<file path="src/rtl/demux_tdm1_4_pkg.sv">
// Shared definitions for the 1-to-4 TDM demultiplexer.
// Optional feature macro: DEMUX_ERRO_EN (enables the erro_sinc sync-loss port).
package demux_tdm1_4_pkg;

  // Receiver FSM states: waiting for frame sync, or receiving slots.
  typedef enum logic {
    ESPERA = 1'b0,
    RECEBE = 1'b1
  } estado_t;

  // Number of slots per frame and the width of a slot index.
  localparam int N_SLOTS = 4;
  localparam int SLOT_W  = 2;

  typedef logic [SLOT_W-1:0] slot_t;

endpackage

</file>
<file path="src/rtl/demux_tdm1_4_decod.sv">
// decod2_4: combinational 2-to-4 one-hot decoder with enable.
// Turns the current slot index into per-slot buffer write strobes.
// Optional feature macro: DEMUX_ERRO_EN (not used in this file).
module decod2_4
  import demux_tdm1_4_pkg::*;
(
  input  logic               en,
  input  slot_t              idx,
  output logic [N_SLOTS-1:0] y
);

  // One-hot strobe for the selected slot, all zero when disabled.
  always_comb begin
    // NOTE: every output of a combinational block gets a default first, so no path leaves it unassigned and no latch is inferred.
    y = '0;
    if (en) begin
      y[idx] = 1'b1;
    end
  end

endmodule

</file>
<file path="src/rtl/demux_tdm1_4.sv">
// demux_tdm1_4: rebuilds four parallel channels from a TDM slot stream.
// Slot 0 is marked by sinc. A completed frame loads s0..s3 together with a
// one-cycle valido strobe. Sync arriving mid-frame discards the partial
// frame and restarts at slot 0.
// Optional feature macro: DEMUX_ERRO_EN adds the registered erro_sinc pulse.
module demux_tdm1_4
  import demux_tdm1_4_pkg::*;
#(
  parameter int LARGURA = 1
) (
  input  logic               clk,
  input  logic               reset,
  input  logic               enable,
  input  logic [LARGURA-1:0] entrada,
  input  logic               sinc,
  output logic [LARGURA-1:0] s0,
  output logic [LARGURA-1:0] s1,
  output logic [LARGURA-1:0] s2,
  output logic [LARGURA-1:0] s3,
  output slot_t              sel,
  output logic               valido
`ifdef DEMUX_ERRO_EN
  ,
  output logic               erro_sinc
`endif
);

  estado_t            state_q, state_d;
  slot_t              cnt_q, cnt_d;
  logic [LARGURA-1:0] buf_q [N_SLOTS-1];
  logic [LARGURA-1:0] buf_d [N_SLOTS-1];
  logic [LARGURA-1:0] s_q   [N_SLOTS];
  logic [LARGURA-1:0] s_d   [N_SLOTS];
  logic               valido_q, valido_d;
`ifdef DEMUX_ERRO_EN
  logic               erro_q, erro_d;
`endif

  slot_t              slot_idx;
  logic               wr_active;
  logic [N_SLOTS-1:0] wr_stb;
  logic               frame_done;

  // Slot being written this cycle: a sync pulse always forces slot 0.
  always_comb begin
    slot_idx   = sinc ? '0 : cnt_q;
    wr_active  = enable && ((state_q == RECEBE) || sinc);
    frame_done = wr_stb[N_SLOTS-1];
    sel        = (state_q == RECEBE) ? slot_idx : '0;
  end

  decod2_4 u_decod (
    .en  (wr_active),
    .idx (slot_idx),
    .y   (wr_stb)
  );

  // Next-state logic: disable beats sync loss, which beats normal capture.
  always_comb begin
    state_d  = state_q;
    cnt_d    = cnt_q;
    buf_d    = buf_q;
    s_d      = s_q;
    valido_d = 1'b0;
    if (!enable) begin
      state_d = ESPERA;
      cnt_d   = '0;
      for (int i = 0; i < N_SLOTS; i++) s_d[i] = '0;
    end else if (wr_active) begin
      state_d = RECEBE;
      cnt_d   = slot_idx + slot_t'(1);
      for (int i = 0; i < N_SLOTS - 1; i++) begin
        if (wr_stb[i]) buf_d[i] = entrada;
      end
      // The last slot goes straight to s3; slots 0..2 come from the buffer.
      if (frame_done) begin
        for (int i = 0; i < N_SLOTS - 1; i++) s_d[i] = buf_q[i];
        s_d[N_SLOTS-1] = entrada;
        valido_d       = 1'b1;
      end
    end
`ifdef DEMUX_ERRO_EN
    erro_d = enable && (state_q == RECEBE) && sinc && (cnt_q != '0);
`endif
  end

  // State, counter, capture buffer and output bank with synchronous reset.
  always_ff @(posedge clk) begin
    if (reset) begin
      state_q  <= ESPERA;
      cnt_q    <= '0;
      // NOTE: the capture buffer is a handful of flops, not a RAM, so it is reset along with everything else.
      for (int i = 0; i < N_SLOTS - 1; i++) buf_q[i] <= '0;
      for (int i = 0; i < N_SLOTS; i++) s_q[i] <= '0;
      valido_q <= 1'b0;
`ifdef DEMUX_ERRO_EN
      erro_q   <= 1'b0;
`endif
    end else begin
      // NOTE: sequential state uses non-blocking assignments so every flop samples pre-edge values.
      state_q  <= state_d;
      cnt_q    <= cnt_d;
      buf_q    <= buf_d;
      s_q      <= s_d;
      valido_q <= valido_d;
`ifdef DEMUX_ERRO_EN
      erro_q   <= erro_d;
`endif
    end
  end

  assign s0     = s_q[0];
  assign s1     = s_q[1];
  assign s2     = s_q[2];
  assign s3     = s_q[3];
  assign valido = valido_q;
`ifdef DEMUX_ERRO_EN
  assign erro_sinc = erro_q;
`endif

endmodule

</file>
<file path="config.mk">
export PLATFORM = asap7
export DESIGN_NAME = demux_tdm1_4
export DESIGN_NICKNAME = d
export VERILOG_FILES = /design/src/rtl/demux_tdm1_4_pkg.sv /design/src/rtl/demux_tdm1_4_decod.sv /design/src/rtl/demux_tdm1_4.sv
export SDC_FILE = /design/constraint.sdc
export NUM_CORES = 1
export LEC_CHECK = 0
export ABC_AREA = 1
export CAP_MARGIN = 30
export CORE_MARGIN = 1
export CORE_UTILIZATION = 50
export CORNER = TC
export CTS_CLUSTER_SIZE = 25
export DETAILED_ROUTE_END_ITERATION = 7
export DONT_BUFFER_PORTS = 1
export PLACE_DENSITY = 0.68
export SLEW_MARGIN = 20
export SYNTH_ARGS = -nofsm -noshare
export SYNTH_HDL_FRONTEND = slang
export SYNTH_SLANG_ARGS = --single-unit
</file>
<file path="constraint.sdc">
# times in ps, capacitances in fF
create_clock -name clk -period 480 [get_ports clk]
set_clock_uncertainty 5 [all_clocks]
set_input_delay 144 -clock clk [delete_from_list [all_inputs] [get_ports clk]]
set_output_delay 144 -clock clk [all_outputs]
set_load 1 [all_outputs]
</file>
==> flow_metrics.tcl, run 1 <==
set metrics [dict create \
    status "finished clean" \
    cts_hold_buf 0 \
    synthCells 72 \
    async_flop_share 0 \
    insertion_delay_ps 41 \
    rr_endpoint "s0" \
    ant_nets 0 \
    finalHoldViolCount 0 \
    routed_wl_microns 136 \
    cts_tree "done" \
    nets 77 \
    vias 541 \
    die_w_microns 6.32 \
    portBuffers 0 \
    crit_family "flip-flops" \
    path_depth 2 \
    synth.yosys.warnings 1 \
    drc_errors 0 \
    critPathBufInv 0 \
    cts.sinks 11 \
    rsz0062_at_grt "no" \
    synth.yosys.seq_area_share 0.344 \
    worstPathRequired_ps 331 \
    worst_pin_slew_ps 125 \
    syn_nets 77 \
    dr.pass1.iters 2 \
    grt_pass1_vias 526 \
    coreArea_sq_um 17.3 \
    gp_congestion 0.462 \
    slowest_stage "DFFHQNx1" \
    finalSetupViolations 0 \
    max_stage_delay_ps 87 \
    regArea_sq_um 3.21 \
    grt_use_total 0.0465 \
    design_area_sq_um 10.0 \
    initial_core_util 0.539 \
    cts_buffers 3 \
    place_hpwl_microns 106 \
    place_area_sq_um 9.71 \
    grt_pass1_wl_microns 229 \
    syn_avg_cell_area_sq_um 0.129 \
    hold_ws_ps 60.0 \
    ff2ff_path_depth 4 \
    min_period_ps 346 \
    critPathMaxFanout 7 \
    r2r_setup_slack_ps 269 \
    powerDensity_nw_per_um2 4940 \
    ys_ff_latch 11 \
    slew_headroom 0.610 \
    cts_setup_buffers 0 \
    p_total_uw 49.4 \
    antenna_cells 0 \
    cap_violations 0 \
    worstSetupPathType "reg2out" \
    leakage_uw 0.00710 \
    synth_cell_types 15 \
    wire_per_inst_microns 1.35 \
    synth_ff_type "DFFHQNx1" \
    htree_levels 1 \
    rows 15 \
    post_cts_resized 0 \
    fill_cells 104 \
    fin_crit_sh 0.720 \
    routed_via_density 5.36 \
    drt-initial-drc-count 20 \
    syn_area_sq_um 9.32 \
    arrival_ps 197 \
    multiInputGateArea_sq_um 4.99 \
    syn2layout_area_growth_pct 7.35 \
    slew_violations 0 \
    start_kind "flip-flop" \
    synth_most_common_cell "INVx1" \
    synth.largest_area_cell "DFFHQNx1" \
    synthTopCellsByCount "INVx1, AOI21x1, DFFHQNx1" \
    clk_pin_slew_ps 21 \
    peakVddDrop_mv 1.35 \
    die_h_microns 6.32 \
    worst_setup_path_end_kind "output port" \
    cp_cell_sequence "NOR2x1 -> AND2x2" \
    cp-endpoint "sel[0]" \
    fmax_mhz 2890 \
    overflow 0 \
    synth_top_cell_area_share 0.344 \
    hp-class "reg2reg" \
    critPathLaunch "cnt_q[0]" \
    ios 12 \
    grt_max_degree 12 \
    fp.dieArea_sq_um 39.9 \
    cts_buffer_depth 2 \
    cts_root_buffer "BUFx2" \
    ys_top_cells_by_area "DFFHQNx1, AOI21x1, NAND3x1" \
    tns_ps 0 \
    r2r_start "cnt_q[0]" \
    drive_above_1_share 0.113 \
]
-- where the power goes --
group	leakage [uW]	switching [uW]	total, uW	internal (uW)
combinational	0.00441	2.93	3.72	0.787
sequential	0.00242	0.472	28.0	27.5
clock	0.000273	9.30	17.7	8.44
-- sequential cells by signal (all words and copies together), names as in the netlist --
register  count
buf_q         3
cnt_q         2
s0            1
s1            1
s2            1
s3            1
state_q       1
valido        1
-- worst min-delay path by stage --
stage          startpoint        to  slack, ps  depth (start not counted)
5_1_grt          buf_q[1]  buf_q[1]         64                          3
6_report         buf_q[2]  buf_q[2]         60                          3
4_1_cts          buf_q[2]  buf_q[2]         60                          3
3_5_place_dp     buf_q[2]  buf_q[2]         61                          3
2_1_floorplan    buf_q[0]  buf_q[0]         60                          3
3_3_place_gp     buf_q[1]  buf_q[1]         60                          3
-- per-layer routing --
layer,track usage,up-vias,part of all wire,wire length [microns]
M3,0.0813,27,0.45,61
M4,0.0258,11,0.096,13
M2,0.0936,278,0.38,52
M7,0,-,0,0
M5,0.0306,0,0.066,9
M1,-,225,-,-
M6,0,0,0,0
-- per-stage QoR --
stage	setup slack, ps	utilization	instances
2_1_floorplan	122	-	72
3_3_place_gp	141	0.562	97
3_5_place_dp	141	0.562	97
4_1_cts	134	0.579	101
5_1_grt	128	0.579	101
6_report	134	0.579	101
-- placed cells by master (no fill, tap or decap), drive strengths merged --
master	n
AND3	1
NAND2	6
DFFHQN	11
INV	14
AND2	2
OAI21	8
NOR2	4
NAND3	6
AOI211	1
BUF	4
AOI21	11
NOR3	3
-- area by class of cell --
class	count	area share
multi-input cells	42	0.499
flip-flops and latches	11	0.321
well taps	30	0.0875
inverters	14	0.0641
clock buffers	4	0.0292
-- worst min-delay path, cell delays in order, from the launching register on --
cell	delay, ps
DFFHQNx1	50
INVx1	13
OAI21x1	9
AOI21x1	9
-- cell families after synthesis --
| group | Yosys count | synth area share |
|---|---|---|
| AO/OA/AOI/OAI | 20 | 0.257 |
| buffers and inverters | 19 | 0.121 |
| flip-flops | 11 | 0.344 |
| AND/OR/NAND/NOR | 22 | 0.279 |
No activity file was read; power rests on OpenSTA's default activity.
==> run 2, diff against run 1 <==
Clock period 480 ps to 360 ps, I/O delays scaled along.
==> flow_metrics.tcl, run 2 (synthesis results as in run 1) <==
set metrics [dict create \
    multiInputGateArea_sq_um 4.99 \
    cts_setup_buffers 0 \
    clk_pin_slew_ps 22 \
    placedCellCount 97 \
    hp-class "in2reg" \
    final_cell_mix "INVx1, AOI21x1, DFFHQNx1, OAI21x1" \
    min_period_ps 306 \
    pwr-share-seq 0.566 \
    fmax_mhz 3270 \
    slew_headroom 0.596 \
    slew_violations 0 \
    fin_cells 101 \
    place_hpwl_microns 106 \
    grt_pass1_vias 560 \
    regArea_sq_um 3.21 \
    cts_hold_buf 0 \
    cts_buffer_depth 2 \
    antenna_cells 0 \
    finalSetupViolations 0 \
    drt-initial-drc-count 5 \
    status "finished clean" \
    initial_core_util 0.539 \
    min_path_cells 1 \
    place_area_sq_um 9.71 \
    worst_pin_slew_ps 129 \
    drive_above_1_share 0.113 \
    switchingPower_uw 16.8 \
    wire_per_inst_microns 1.34 \
    critPathMaxFanout 7 \
    coreArea_sq_um 17.3 \
    pwr-share-comb 0.076 \
    post_cts_resized 0 \
    finalHoldViolCount 0 \
    dr.pass1.iters 2 \
    ff2ff_path_depth 5 \
    ant_nets 0 \
    tns_ps 0 \
    hold_ws_ps 51.1 \
    grt_use_total 0.0481 \
    sw_frac_of_total 0.256 \
    p_total_uw 65.8 \
    largestRegisters "buf_q (3), cnt_q (2)" \
    largest_reg_flops 3 \
    worst_setup_path_end_kind "output port" \
    cts_buffers 3 \
    worstPathRequired_ps 247 \
    arrival_ps 193 \
    powerDensity_nw_per_um2 6580 \
    cap_violations 0 \
    cts_tree "done" \
    rows 15 \
    routed_via_density 5.61 \
    die_h_microns 6.32 \
    vias 567 \
    start_kind "flip-flop" \
    portBuffers 0 \
    fp.dieArea_sq_um 39.9 \
    grt_max_degree 12 \
    p_int_uw 48.9 \
    rsz0062_at_grt "no" \
    cts_root_buffer "BUFx2" \
    ios 12 \
    nets 77 \
    overflow 0 \
    p_clk_frac 0.358 \
    routed_wl_microns 135 \
    grt_pass1_wl_microns 241 \
    peakVddDrop_mv 1.93 \
    drc_errors 0 \
    regMostFlops "buf_q" \
    fin_crit_sh 0.850 \
    leakage_uw 0.00710 \
    htree_levels 1 \
    gp_congestion 0.462 \
    worstSetupPathType "reg2out" \
    fill_cells 97 \
    die_w_microns 6.32 \
    syn2layout_area_growth_pct 7.35 \
    insertion_delay_ps 40 \
    design_area_sq_um 10.0 \
    cts.sinks 11 \
    layout.cells.most_common "INVx1" \
]
-- run 2: cell type report --
class | instances | share of cell area
Sequential cell | 11 | 0.321
Inverter | 14 | 0.0641
Clock buffer | 4 | 0.0292
Tap cell | 30 | 0.0875
Multi-Input combinational cell | 42 | 0.499
-- run 2: power groups by stage --
stage	clock [uW]	sequential [uW]	combinational, uW
after CTS	23.9	37.3	5.03
after detailed placement	0	38.7	5.02
after floorplan	0	38.3	6.93
final	23.5	37.3	5.01
after global placement	0	38.7	5.01
after global routing	25.2	37.2	5.33
-- run 2: worst paths after layout --
check | endpoint | slack [ps] | start
setup / recovery | sel[0] | 54 | cnt_q[0]
setup reg to reg | buf_q[2] | 152 | state_q
hold reg to reg | buf_q[1] | 60 | buf_q[1]
hold / removal | buf_q[2] | 51 | reset
-- run 2: critical path, cell delays in order, from the launching register on --
cell      delay (ps)
DFFHQNx1          85
NOR2x1            36
AND2x2            32
-- run 2: metal layers --
metal / track usage / wire, microns / vias to the layer above / part of all wire
M1: - / - / 225 / -
M2: 0.101 / 53 / 307 / 0.39
M3: 0.0860 / 60 / 23 / 0.44
M4: 0.0206 / 11 / 12 / 0.081
M5: 0.0306 / 9 / 0 / 0.067
M6: 0 / 0 / 0 / 0
M7: 0 / 0 / - / 0
-- run 2: metrics by stage --
step                      setup slack [ps]  utilization
final                                 53.9        0.579
after detailed placement              92.7        0.562
after global placement                93.2        0.562
after global routing                  46.8        0.579
after CTS                             52.6        0.579
after floorplan                       74.5            -
==> run 3, diff against run 2 <==
Settings changed: CORE_UTILIZATION 50 to 45, PLACE_DENSITY 0.68 to unset.
==> flow_metrics.tcl, run 3 (synthesis results as in run 1) <==
set metrics [dict create \
    insertion_delay_ps 40 \
    slew_headroom 0.599 \
    dr.pass1.iters 2 \
    slowest_stage "DFFHQNx1" \
    cts.sinks 11 \
    fp.dieArea_sq_um 42.9 \
    grt_pass1_vias 506 \
    fin_crit_sh 0.857 \
    overflow 0 \
    final_cell_mix "INVx1, AOI21x1, DFFHQNx1, OAI21x1" \
    grt_max_degree 12 \
    regArea_sq_um 3.21 \
    fmax_mhz 3240 \
    multiInputGateArea_sq_um 4.99 \
    die_h_microns 6.55 \
    powerDensity_nw_per_um2 6540 \
    largest_reg_flops 3 \
    regMostFlops "buf_q" \
    routed_via_density 5.39 \
    critPathMaxFanout 7 \
    coreArea_sq_um 19.4 \
    drt-initial-drc-count 3 \
    rsz0062_at_grt "no" \
    min_period_ps 308 \
    routed_wl_microns 133 \
    initial_core_util 0.481 \
    finalHoldViolCount 0 \
    largestRegisters "buf_q (3), cnt_q (2)" \
    hold_ws_ps 52.2 \
    fill_cells 95 \
    post_cts_resized 0 \
    hp-class "in2reg" \
    grt_use_total 0.0438 \
    drc_errors 0 \
    layout.cells.most_common "INVx1" \
    htree_levels 1 \
    cap_violations 0 \
    peakVddDrop_mv 1.59 \
    clk_pin_slew_ps 21 \
    die_w_microns 6.55 \
    cts_tree "done" \
    worst_pin_slew_ps 128 \
    antenna_cells 0 \
    wire_per_inst_microns 1.29 \
    grt_pass1_wl_microns 225 \
    cts_buffers 3 \
    slew_violations 0 \
    ios 12 \
    leakage_uw 0.00710 \
    place_hpwl_microns 105 \
    rows 16 \
    cp_cell_sequence "NOR2x1 -> AND2x2" \
    start_kind "flip-flop" \
    vias 555 \
    arrival_ps 195 \
    worstPathRequired_ps 247 \
    tns_ps 0 \
    portBuffers 0 \
    worstSetupPathType "reg2out" \
    cts_setup_buffers 0 \
    worst_setup_path_end_kind "output port" \
    max_stage_delay_ps 85 \
    drive_above_1_share 0.113 \
    finalSetupViolations 0 \
    cts_buffer_depth 2 \
    status "finished clean" \
    cts_hold_buf 0 \
    nets 77 \
    syn2layout_area_growth_pct 7.98 \
    ant_nets 0 \
    gp_congestion 0.475 \
    cts_root_buffer "BUFx2" \
]
run 3: stage by stage:
stage / std cells / setup WS (ps) / instance area (sq um) / power [uW] / util
2_1_floorplan: 72 / 74.5 / 9.32 / 45.2 / -
3_3_place_gp: 99 / 93.1 / 9.77 / 43.8 / 0.505
3_5_place_dp: 99 / 91.5 / 9.77 / 43.7 / 0.505
4_1_cts: 103 / 51.4 / 10.1 / 66.1 / 0.520
5_1_grt: 103 / 45.0 / 10.1 / 67.5 / 0.520
6_report: 103 / 51.6 / 10.1 / 65.7 / 0.520
run 3: report_power, final:
part           internal [uW]  total (uW)  leakage (uW)  switching [uW]
combinational           1.05        4.98       0.00441            3.93
sequential              36.6        37.3       0.00242           0.609
clock                   11.3        23.5      0.000273            12.3
total                   48.9        65.7       0.00710            16.8
run 3: final cells by class:
cell class,count,share of cell area
inverter,14,0.0638
multi-input combinational,42,0.496
clock buffer,4,0.0290
tap,32,0.0928
sequential,11,0.319
run 3: metal layers:
layer / wire length [microns] / track usage / vias to the layer above
M6: 0 / 0 / 0
M7: 0 / 0 / -
M3: 58 / 0.0724 / 28
M5: 7 / 0.0246 / 0
M4: 14 / 0.0290 / 10
M1: - / - / 225
M2: 53 / 0.0920 / 292
run 3: final timing paths:
check / slack, ps / cells after the start / endpoint / from
min reg2reg: 60 / 3 / buf_q[1] / buf_q[1]
min: 52 / 1 / buf_q[2] / reset
max reg2reg: 151 / 4 / s0 / cnt_q[0]
max: 52 / 2 / sel[0] / cnt_q[0]
run 3: critical path: cells and delay by family, from the launching register on:
kind / cells / cell delay, ps
flops: 1 / 85
simple gates: 2 / 69
